===== config.mk =====
export PLATFORM = ihp-sg13g2
export DESIGN_NAME = alu_seq_unit
export DESIGN_NICKNAME = d
export VERILOG_FILES = /design/src/rtl/alu_seq_unit.sv
export SDC_FILE = /design/constraint.sdc
export NUM_CORES = 1
export LEC_CHECK = 0
export ABC_AREA = 0
export BUFFER_PORTS_ARGS = -buffer_cell sg13g2_buf_1
export CORE_MARGIN = 25
export CORE_UTILIZATION = 35
export CTS_CLUSTER_DIAMETER = 100
export CTS_CLUSTER_SIZE = 7
export DETAILED_ROUTE_END_ITERATION = 10
export PLACE_DENSITY_LB_ADDON = 0.05
export SETUP_SLACK_MARGIN = 0.2
export SLEW_MARGIN = 20
export SYNTH_ARGS = -nofsm -noshare
export SYNTH_HDL_FRONTEND = slang
export SYNTH_SLANG_ARGS = --single-unit

===== constraint.sdc =====
create_clock -name CLK100MHZ -period 2.89 [get_ports CLK100MHZ]
set_clock_uncertainty 0.05 [all_clocks]
set_input_delay 0 -clock CLK100MHZ [delete_from_list [all_inputs] [get_ports CLK100MHZ]]
set_output_delay 0 -clock CLK100MHZ [all_outputs]
set_load 0.02 [all_outputs]

===== src/rtl/alu_seq_unit.sv =====
// -----------------------------------------------------------------------------
// alu_seq_unit
//   Registered ALU with accumulator, start/busy/done handshake, status flags
//   and a multi-cycle shift-add multiply. It sits between the switch/button
//   front end and the 7-segment driver, which shows {result_hi, result}.
//
// Parameters
//   WIDTH   operand/result width in bits (>= 2)
//   MUL_EN  1: op 3'b011 is a WIDTH-cycle unsigned multiply
//           0: op 3'b011 behaves as ADD
//
// Ports
//   CLK100MHZ   in   system clock, all state on the rising edge
//   CPU_RESETN  in   asynchronous active-low reset
//   start       in   operation request, sampled only while idle
//   op          in   {M, alu_op}: 000 ADD, 001 SUB, 010 INC, 011 MUL,
//                    100 AND, 101 OR, 110 XOR, 111 NOT A
//   a, b        in   operands (b replaced by the accumulator when use_acc=1)
//   use_acc     in   select accumulator as operand B
//   acc_clr     in   clear accumulator (idle only, wins over start)
//   busy        out  multiply in progress
//   done        out  one-cycle pulse: result/flags just updated
//   result      out  result low word (also written to the accumulator)
//   result_hi   out  multiply high word, 0 for all other ops
//   flag_z/c/v  out  zero, carry/borrow, signed overflow
// -----------------------------------------------------------------------------
module alu_seq_unit #(
    parameter int WIDTH  = 4,
    parameter bit MUL_EN = 1'b1
) (
    input  logic             CLK100MHZ,
    input  logic             CPU_RESETN,
    input  logic             start,
    input  logic [2:0]       op,
    input  logic [WIDTH-1:0] a,
    input  logic [WIDTH-1:0] b,
    input  logic             use_acc,
    input  logic             acc_clr,
    output logic             busy,
    output logic             done,
    output logic [WIDTH-1:0] result,
    output logic [WIDTH-1:0] result_hi,
    output logic             flag_z,
    output logic             flag_c,
    output logic             flag_v
);

    localparam int MSB   = WIDTH - 1;
    localparam int CNT_W = $clog2(WIDTH);

    typedef enum logic [0:0] {
        ST_IDLE    = 1'b0,
        ST_MUL_RUN = 1'b1
    } state_t;

    typedef struct packed {
        logic [WIDTH-1:0] res;
        logic             c;
        logic             v;
    } alu_out_t;

    // Single-cycle datapath. Op 011 only reaches here when the multiplier is
    // disabled, in which case it is an ordinary ADD.
    function automatic alu_out_t alu_eval(input logic [2:0]       op_i,
                                          input logic [WIDTH-1:0] x,
                                          input logic [WIDTH-1:0] y);
        alu_out_t       o;
        logic [WIDTH:0] ext;
        o   = '0;
        ext = '0;
        case (op_i)
            3'b000, 3'b011: begin
                ext   = {1'b0, x} + {1'b0, y};
                o.res = ext[WIDTH-1:0];
                o.c   = ext[WIDTH];
                o.v   = (x[MSB] == y[MSB]) && (o.res[MSB] != x[MSB]);
            end
            3'b001: begin
                // The extra top bit of a (WIDTH+1)-bit difference is the borrow.
                ext   = {1'b0, x} - {1'b0, y};
                o.res = ext[WIDTH-1:0];
                o.c   = ext[WIDTH];
                o.v   = (x[MSB] != y[MSB]) && (o.res[MSB] != x[MSB]);
            end
            3'b010: begin
                ext   = {1'b0, x} + {{WIDTH{1'b0}}, 1'b1};
                o.res = ext[WIDTH-1:0];
                o.c   = ext[WIDTH];
                o.v   = ~x[MSB] & o.res[MSB];
            end
            3'b100:  o.res = x & y;
            3'b101:  o.res = x | y;
            3'b110:  o.res = x ^ y;
            3'b111:  o.res = ~x;
            default: o = '0;
        endcase
        return o;
    endfunction

    state_t           state_r, state_s;
    logic [CNT_W-1:0] cnt_r, cnt_s;
    logic [WIDTH-1:0] mcand_r, mcand_s;
    logic [WIDTH-1:0] hi_r, hi_s;
    logic [WIDTH-1:0] lo_r, lo_s;
    logic [WIDTH-1:0] acc_r, acc_s;
    logic [WIDTH-1:0] result_r, result_s;
    logic [WIDTH-1:0] result_hi_r, result_hi_s;
    logic             z_r, z_s;
    logic             c_r, c_s;
    logic             v_r, v_s;
    logic             busy_r, busy_s;
    logic             done_r, done_s;

    logic [WIDTH-1:0] opnd_b_s;
    logic             is_mul_s;
    alu_out_t         alu_s;
    logic [WIDTH:0]   step_sum_s;

    // Next-state and next-output logic for the IDLE / MUL_RUN controller.
    always_comb begin
        state_s     = state_r;
        cnt_s       = cnt_r;
        mcand_s     = mcand_r;
        hi_s        = hi_r;
        lo_s        = lo_r;
        acc_s       = acc_r;
        result_s    = result_r;
        result_hi_s = result_hi_r;
        z_s         = z_r;
        c_s         = c_r;
        v_s         = v_r;
        busy_s      = busy_r;
        done_s      = 1'b0;

        opnd_b_s = use_acc ? acc_r : b;
        is_mul_s = (MUL_EN == 1'b1) && (op == 3'b011);
        alu_s    = alu_eval(op, a, opnd_b_s);
        // Shift-add step: {hi,lo} holds partial product above the
        // not-yet-consumed multiplier bits; add, then shift right one place.
        step_sum_s = lo_r[0] ? ({1'b0, hi_r} + {1'b0, mcand_r}) : {1'b0, hi_r};

        case (state_r)
            ST_IDLE: begin
                if (acc_clr) begin
                    acc_s = '0;
                end else if (start) begin
                    if (is_mul_s) begin
                        mcand_s = a;
                        lo_s    = opnd_b_s;
                        hi_s    = '0;
                        cnt_s   = '0;
                        busy_s  = 1'b1;
                        state_s = ST_MUL_RUN;
                    end else begin
                        result_s    = alu_s.res;
                        result_hi_s = '0;
                        z_s         = (alu_s.res == {WIDTH{1'b0}});
                        c_s         = alu_s.c;
                        v_s         = alu_s.v;
                        acc_s       = alu_s.res;
                        done_s      = 1'b1;
                    end
                end else begin
                    acc_s = acc_r;
                end
            end
            ST_MUL_RUN: begin
                hi_s = step_sum_s[WIDTH:1];
                lo_s = {step_sum_s[0], lo_r[WIDTH-1:1]};
                if (cnt_r == CNT_W'(WIDTH - 1)) begin
                    result_s    = lo_s;
                    result_hi_s = hi_s;
                    z_s         = ({hi_s, lo_s} == {(2 * WIDTH){1'b0}});
                    c_s         = (hi_s != {WIDTH{1'b0}});
                    v_s         = (hi_s != {WIDTH{1'b0}});
                    acc_s       = lo_s;
                    done_s      = 1'b1;
                    busy_s      = 1'b0;
                    state_s     = ST_IDLE;
                end else begin
                    cnt_s = cnt_r + CNT_W'(1);
                end
            end
            default: begin
                state_s = ST_IDLE;
                busy_s  = 1'b0;
            end
        endcase
    end

    // State and output registers; reset aborts any multiply in flight.
    always_ff @(posedge CLK100MHZ or negedge CPU_RESETN) begin
        if (!CPU_RESETN) begin
            state_r     <= ST_IDLE;
            cnt_r       <= '0;
            mcand_r     <= '0;
            hi_r        <= '0;
            lo_r        <= '0;
            acc_r       <= '0;
            result_r    <= '0;
            result_hi_r <= '0;
            z_r         <= 1'b0;
            c_r         <= 1'b0;
            v_r         <= 1'b0;
            busy_r      <= 1'b0;
            done_r      <= 1'b0;
        end else begin
            state_r     <= state_s;
            cnt_r       <= cnt_s;
            mcand_r     <= mcand_s;
            hi_r        <= hi_s;
            lo_r        <= lo_s;
            acc_r       <= acc_s;
            result_r    <= result_s;
            result_hi_r <= result_hi_s;
            z_r         <= z_s;
            c_r         <= c_s;
            v_r         <= v_s;
            busy_r      <= busy_s;
            done_r      <= done_s;
        end
    end

    assign busy      = busy_r;
    assign done      = done_r;
    assign result    = result_r;
    assign result_hi = result_hi_r;
    assign flag_z    = z_r;
    assign flag_c    = c_r;
    assign flag_v    = v_r;

endmodule


# [Word-level counts from Yosys, hierarchy flattened]
# Cells that the tools add are included.
[word_totals] elab_cells=117 input_bits=16 register_bits=32 output_inout_bits=13
[op_classes] n_reduce_logical=13 muxes=58 bitwise=8 eq_ne=20 n_addsub=5
[ops] cell="2-to-1 mux 4 bit" count=16
[ops] cell="case mux 4 bit (2 select lines)" count=5
[ops] cell="case mux 4 bit (7 select lines)" count=1
[ops] cell="2-to-1 mux 1 bit" count=23
[ops] cell="AND reduction 4 bit" count=4
[ops] cell="== test 3 bit, second input constant" count=4
[ops] cell="case mux 1 bit (2 select lines)" count=6
[ops] cell="adder 4 x 4 -> 5 bit" count=2
[ops] cell="inequality test 2 bit, second input constant" count=5
[ops] cell="logical NOT 8 bit" count=1
[ops] cell="2-to-1 mux 2 bit" count=4
[ops] cell="== test 3 x 2 -> 1 bit, second input constant" count=2
[ops] cell="inequality test 3 bit, second input constant" count=2
[ops] cell="case mux 2 bit (3 select lines)" count=1
[ops] cell="AND reduction 3 bit" count=2
[ops] cell="adder 4 x 1 -> 5 bit, second input constant" count=1
[ops] cell="2-to-1 mux 5 bit" count=1
[ops] cell="subtractor 4 x 4 -> 5 bit" count=1
[ops] cell="bitwise AND 4 bit" count=1
[ops] cell="logical NOT 4 bit" count=1
[ops] cell="inverter 4 bit" count=1
[ops] cell="OR 4 bit" count=1
[ops] cell="case mux 2 bit (2 select lines)" count=1
[ops] cell="nonzero test 4 bit" count=1
[ops] cell="12 further kinds" count=17

# [Depth between registers and ports, before layout]
# Gate-level depths: netlist of run 1.
[depth] word_depth=9 depth_mapped=9 mapped_depth_nobuf=8

# [Worst setup path before layout of run 1]
# No wires, ideal clock.
[synth_timing] path_type="register to register" from="register acc_r[1]" to="register z_r, in the netlist flag_z" path_buffers=0 setup_ps=118 period_less_slack_ps=1351 t_arrival_ps=1183 stages_incl_launch_ff=8 t_required_ps=2722 path_slack_ps=1539 path_cell_list="dfrbpq_1 -> mux2_2 -> xnor2_1 -> or4_1 -> nand4_1 -> a221oi_1 -> and4_1 -> a21o_1"
[synth_between] elab_chain_len=8 word_cells_on_any_way=12 cone_classes="add/sub: 2; mux: 6; bitwise: 3; reduce/logical: 1"
[synth_rtl] item="from (decl)" line_no="105" source="logic [WIDTH-1:0] acc_r, acc_s;"
[synth_rtl] item="from (signal assigned)" line_no="213" source="acc_r <= acc_s;"
[synth_rtl] item="2-to-1 mux 4 bit (*)" line_no="135" source="opnd_b_s = use_acc ? acc_r : b;"
[synth_rtl] item="subtractor 4 x 4 -> 5 bit, or another cell as far along" line_no="80" source="ext = {1'b0, x} - {1'b0, y};"
[synth_rtl] item="case mux 4 bit (7 select lines) (*)" line_no="71" source="case (op_i)"
[synth_rtl] item="logical NOT 4 bit (*)" line_no="157" source="z_s = (alu_s.res == {WIDTH{1'b0}});"
[synth_rtl] item="2-to-1 mux 1 bit (*)" line_no="147" source="if (is_mul_s) begin"
[synth_rtl] item="2-to-1 mux 1 bit (*)" line_no="146" source="end else if (start) begin"
[synth_rtl] item="2-to-1 mux 1 bit (*)" line_no="144" source="if (acc_clr) begin"
[synth_rtl] item="case mux 1 bit (2 select lines) (*)" line_no="142" source="case (state_r)"
[synth_rtl] item="to (signal assigned)" line_no="216" source="z_r <= z_s;"
[synth_rtl] item="to (decl)" line_no="108" source="logic z_r, z_s;"
# Every way passes the cells marked *; elsewhere a longest branch is shown, timed or not. The select of a mux whose other input is x is not followed.
# A chain may end at the register's enable or synchronous reset.

# [Worst setup path in the final report of run 1]
# Same ends and word-level chain as after synthesis.

==> results.ini, run 1 <==
[cts]
htreeDepth = 3
cts_buffer_depth = 2
clock-sinks = 32
ctsResizeCount = 0
numCtsBuffers = 9
cts_hold_buffers = 1
cts_root_buf = buf_4
clk_pin_slew_ps = 40
cts_tree = built
cts_setup_buffers = 0
clk_latency_ps = 230

[timing]
slew_violations = 0
finalSetupTns_ps = 0
worstMarginPinSlew_ps = 429
finalCriticalPeriod_ps = 1620
fmax_mhz = 618
slew_headroom = 0.829
drv_fanout = 0
finalSetupViolations = 0
finalCritPeriodShare = 0.560
rsz0062_at_grt = no
finalHoldViolations = 0
fin_ws_ps = 1270

[die]
rows = 28
io_pins = 29
die_w_um = 160
initial_core_util = 0.366
n_tap_cell = 0
die_h_um = 160
core_area_sq_um = 11600
die_area_sq_um = 25600

[setup_path]
reg2reg_from = acc_r[1]
required_ps = 2950
crit_start = acc_r[1]
critPathMaxStageDelay_ps = 270
cpMaxStageDelayCell = a221oi_1
timing.critical_path.arrival_ps = 1680
critPathKind = flop to flop
cp_max_fo = 6
endpoint_kind = flop
startpoint_type = flop
crit_path_cell_trace = mux2_2 -> xnor2_1 -> or4_1 -> nand4_1 -> a221oi_1 -> and4_1 -> a21o_1

[run]
maxCapViolCount = 0

[min_path]
min_from = a[0]
min_path_type = input pin to flop

[logic_synthesis]
synthCells = 293
ys_warn_count = 1
synth.top_cell.area_share = 0.370
ys_seq_area_frac = 0.370
yosysTopAreaCell = dfrbpq_1
synth_top_cells_by_area = dfrbpq_1 (37%), mux2_1 (6.4%), a21o_1 (6.3%)
synth.ff_latch_count = 32
syn_area_sq_um = 4230
ys_types = 30
syn_nets = 309
avgSynthCellArea_sq_um = 14.5

[route]
wl_metal2_mm = 4.43
vias = 2219
drtIter0Drc = 114
wl_metal4_um = 109
ant_nets = 0
drc = 0
vias_per_cell = 6.58
totalWireLength_mm = 9.24
routedWlPerCell_um = 27.4
drt_first_pass_iters = 5
wl_metal3_mm = 4.70

[cells_and_area]
final_cell_mix = buf_1 (51), dfrbpq_1 (32), nor2_1 (30)
final_common_cell = buf_1
num-nets-final = 355
post-route-cell-area_sq_um = 4610
drive_above_1_share = 0.0356
area_delta_synth_final_pct = 8.87
antenna_cells = 0

[placed_design]
place_ws_ps = 1220
gp_congestion = 0.495
dp_hpwl_mm = 7.41
io_buffer_count = 28
postPlaceCellArea_sq_um = 4460

[global_route]
grt_pass1_wl_mm = 14.9
grt_overflow = 0
grt_use_total = 0.0509
grt_pass1_vias = 2303
antenna_found_initial = 0
grt_max_degree = 9

[power_and_ir_drop]
vdd_drop_max_mv = 2.79
powerDensity_nw_per_um2 = 377
total_leakage_power_uw = 0.448

[status]
status = complete, no violations

## worst paths after layout
kind | slack (ps) | end | cells past startpoint
max reg2reg | 1270 | flag_z | 7
max in group asynchronous | 1920 | mcand_r[3] | 4
max | 1270 | flag_z | 7
min | 10 | mcand_r[0] | 2
min in group asynchronous | 290 | busy | 2
min reg2reg | 260 | result[1] | 1
## sequential cells by signal (all words and copies together), names as in the netlist, 2 cells and up
register	flops
mcand_r	4
acc_r	4
hi_r	4
lo_r	4
result_hi	4
result	4
cnt_r	2
## power by group
| part | total (uW) | internal [uW] | switching [uW] |
|---|---|---|---|
| sequential | 929 | 838 | 91.1 |
| clock | 217 | 114 | 103 |
| combinational | 591 | 245 | 345 |
## metal layers
metal / up-vias / share of wire / track usage
Metal2: 1028 / 0.48 / 0.111
Metal3: 30 / 0.51 / 0.0938
Metal4: 0 / 0.012 / 0
Metal5: - / 0 / 0
Metal1: 1161 / - / -
## synthesized netlist by cell type
library cell,instances
buf_8,1
nor4_1,4
inv_1,11
and3_1,2
a221oi_1,7
nor2_1,30
or4_1,4
buf_2,1
a21oi_2,1
a21oi_1,19
and2_1,11
xnor2_1,6
xor2_1,8
nand2b_1,5
dfrbpq_1,32
nor3_1,8
or2_1,2
or3_1,1
nand2_1,21
nand4_1,7
nand3b_1,5
mux2_2,2
mux2_1,15
a22oi_1,8
a21o_1,21
nor2b_1,7
buf_1,15
nand3_1,13
and4_1,1
o21ai_1,25
## cell families (layout without fill, tap and decap cells)
logic type,after synthesis,count (layout),synth area share
AND/OR/NAND/NOR,121,121,0.255
AO/OA/AOI/OAI,81,81,0.205
flip-flops,32,32,0.370
buffers and inverters,28,72,0.0476
multiplexers,17,17,0.0737
XOR/XNOR,14,14,0.0480
## cell type report
type,count,area [sq um]
multi-input cells,233,2470
clock buffers,9,131
inverters,11,59.9
repair buffers,52,386
fillers,760,6970
flip-flops and latches,32,1570
## metrics by stage
| step | power (uW) | util | hold slack, ps | std cells |
|---|---|---|---|---|
| after floorplan | 1340 | - | 47.0 | 293 |
| after global placement | 1540 | 0.385 | 160 | 327 |
| after detailed placement | 1530 | 0.385 | 163 | 327 |
| after CTS | 1750 | 0.398 | 8.61 | 337 |
| after global routing | 1860 | 0.398 | 9.05 | 337 |
| final | 1740 | 0.398 | 14.6 | 337 |
## worst max-delay path: cells and delay by family, from the launching register on
kind | cells | cell delay, ps
AND/OR/NAND/NOR | 3 | 460
flip-flops | 1 | 220
multiplexers | 1 | 200
AO/OA/AOI/OAI | 2 | 370
XOR/XNOR | 1 | 200
No activity file was read; power rests on OpenSTA's default activity.
==> run 2: changes to the inputs <==
==> constraint.sdc (replaced) <==
create_clock -name CLK100MHZ -period 1.53 [get_ports CLK100MHZ]
set_clock_uncertainty 0.05 [all_clocks]
set_input_delay 0 -clock CLK100MHZ [delete_from_list [all_inputs] [get_ports CLK100MHZ]]
set_output_delay 0 -clock CLK100MHZ [all_outputs]
set_load 0.02 [all_outputs]
==> run 2 against run 1 <==
  * Die area unchanged
  * Clock power increased by 120%
  * Hold slack improved by 74 ps
  * Sequential share of layout area decreased by 2.7 points
  * Largest cell class unchanged
  * Critical path type unchanged
  * Maximum frequency increased by 6.8%
  * Wire length increased by 5.6%
  * Global-route usage increased by 0.29 points
  * Power increased by 100%
  * Highest routed layer unchanged
  * Sequential power increased by 91%
  * Critical endpoint unchanged
  * Design area increased by 9.2%
  * Utilization increased by 3.7 points
  * First-iteration DRC count increased by 30%
==> results.ini, run 2 (synthesized netlist as in run 1, its figures left out) <==
[timing]
timing.hold.ws_ps = 88.1  ; +73.5 ps
drv_fanout = 0  ; unchanged
finalCriticalPeriod_ps = 1520  ; -104 ps
worstMarginPinSlew_ps = 303  ; -126 ps
fin_ws_ps = 14.6  ; -1260 ps
finalSetupViolations = 0  ; unchanged
finalHoldViolations = 0  ; unchanged
finalCritPeriodShare = 0.990  ; +0.430
slew_violations = 0  ; unchanged
rsz0062_at_grt = yes
slew_headroom = 0.879  ; +0.0501
finalSetupTns_ps = 0  ; unchanged
fmax_mhz = 660  ; +6.8%

[placed_design]
gp_congestion = 0.492  ; -0.63%
place_ws_ps = -157  ; -1380 ps
io_buffer_count = 28  ; unchanged
dp_hpwl_mm = 7.63  ; +3.0%
placed_cells = 354  ; +8.3%

[power_and_ir_drop]
powerDensity_nw_per_um2 = 693  ; +84%
intPower_uw = 2410  ; +100%
seq_power_share = 0.506  ; -0.029
netSwitchingFraction = 0.309  ; -0.00183
switchingPower_uw = 1080  ; +100%
comb_power_share = 0.357  ; +0.017
vdd_drop_max_mv = 4.19  ; +50%
total_leakage_power_uw = 0.424  ; -5.5%
finalPower_uw = 3490  ; +100%
clockPowerShare = 0.137  ; +0.012

[route]
drtIter0Drc = 148  ; +30%
vias = 2340  ; +5.5%
routedWlPerCell_um = 25.2  ; -8.0%
drc = 0  ; unchanged
drt_first_pass_iters = 4  ; -1
totalWireLength_mm = 9.75  ; +5.6%
vias_per_cell = 6.05  ; -8.2%
ant_nets = 0  ; unchanged

[cts]
clk_pin_slew_ps = 40  ; about the same
numCtsBuffers = 9  ; unchanged
cts_root_buf = buf_4
cts_buffer_depth = 2  ; unchanged
clock-sinks = 32  ; unchanged
htreeDepth = 3  ; unchanged
clk_latency_ps = 220  ; about the same
cts_tree = built

[global_route]
grt_pass1_wl_mm = 15.7  ; +5.7%
grt_overflow = 0  ; unchanged
grt_pass1_vias = 2454  ; +6.6%
antenna_found_initial = 0  ; unchanged
grt_use_total = 0.0538  ; +0.00287
grt_max_degree = 9  ; unchanged

[cells_and_area]
num-nets-final = 398  ; +12%
fill_cells = 747  ; -1.7%
area_delta_synth_final_pct = 18.9
final_common_cell = buf_1
drive_above_1_share = 0.0904  ; +0.0548
final_cell_mix = buf_1 (91), nor2_1 (30), dfrbpq_1 (27)
antenna_cells = 0  ; unchanged
fin_cells = 387  ; +15%

[setup_path]
required_ps = 1590  ; -1360 ps
cp_max_fo = 5  ; -1
critPathKind = flop to flop
endpoint_kind = flop
timing.critical_path.arrival_ps = 1570  ; -110 ps
startpoint_type = flop

[die]
core_area_sq_um = 11600  ; unchanged
die_h_um = 160  ; unchanged
die_area_sq_um = 25600  ; unchanged
n_tap_cell = 0  ; unchanged
rows = 28  ; unchanged
die_w_um = 160  ; unchanged
io_pins = 29  ; unchanged
initial_core_util = 0.366  ; unchanged

[min_path]
min_path_type = input pin to flop

[run]
maxCapViolCount = 0  ; unchanged

[status]
status = complete, no violations

-- run 2: changes by cell type in the layout (fill, tap and decap cells not counted), sizes merged --
| cell | delta |
|---|---|
| buf | +50 |
-- run 2: what timing repair did --
action | 4_1_cts | 5_1_grt
hold endpoints to repair | 1 | 0
resized for setup | 6 | 8
pin swaps | 5 | 13
hold buffers | 1 | 0
endpoints found under the setup margin | 8 | 13
setup buffers | 7 | 9
-- run 2: path summary, 6_finish.rpt --
kind	from	to	slack [ps]	cells after the start
min	start	acc_r[3]	90	5
min reg2reg	lo_r[2]	lo_r[1]	250	2
min in group asynchronous	CPU_RESETN	busy	270	2
max in group asynchronous	CPU_RESETN	mcand_r[3]	610	4
max reg2reg	acc_r[1]	flag_z	10	9
max	acc_r[1]	flag_z	10	9
-- run 2: final cells by class --
cell class	instances	area, sq um	share of cell area
repair buffers	95	717	0.142
inverters	11	59.9	0.0119
flip-flops and latches	32	1580	0.313
clock buffers	16	181	0.0360
multi-input cells	233	2500	0.497
-- run 2: stage by stage --
| step | util | area, sq um |
|---|---|---|
| global placement | 0.403 | 4660 |
| global route | 0.435 | 5040 |
| detailed placement | 0.403 | 4670 |
| floorplan | - | 4240 |
| finish | 0.435 | 5040 |
| CTS | 0.427 | 4940 |
-- run 2: per-layer routing --
layer / up-vias / global-route usage / share of wire / wire length [um]
Metal5: - / 0 / 0 / 0
Metal4: 0 / 0 / 0.0089 / 87
Metal3: 26 / 0.0948 / 0.48 / 4730
Metal2: 1056 / 0.123 / 0.51 / 4940
Metal1: 1258 / - / - / -
-- run 2: power groups by stage --
stage	Combinational, uW	Sequential, uW	Clock [uW]
2_1_floorplan	753	1780	0
3_3_place_gp	1180	1770	0
3_5_place_dp	1170	1770	0
4_1_cts	1210	1760	494
5_1_grt	1400	1800	529
6_report	1250	1770	478
-- run 2: critical path, stage by stage (launching register included) --
cell and delay (ps):
dfrbpq_2 180, mux2_2 140, xnor2_1 170, buf_1 120
nor3_1 40, nand3b_1 110, a221oi_1 210, buf_2 140
and4_1 140, a21o_1 110
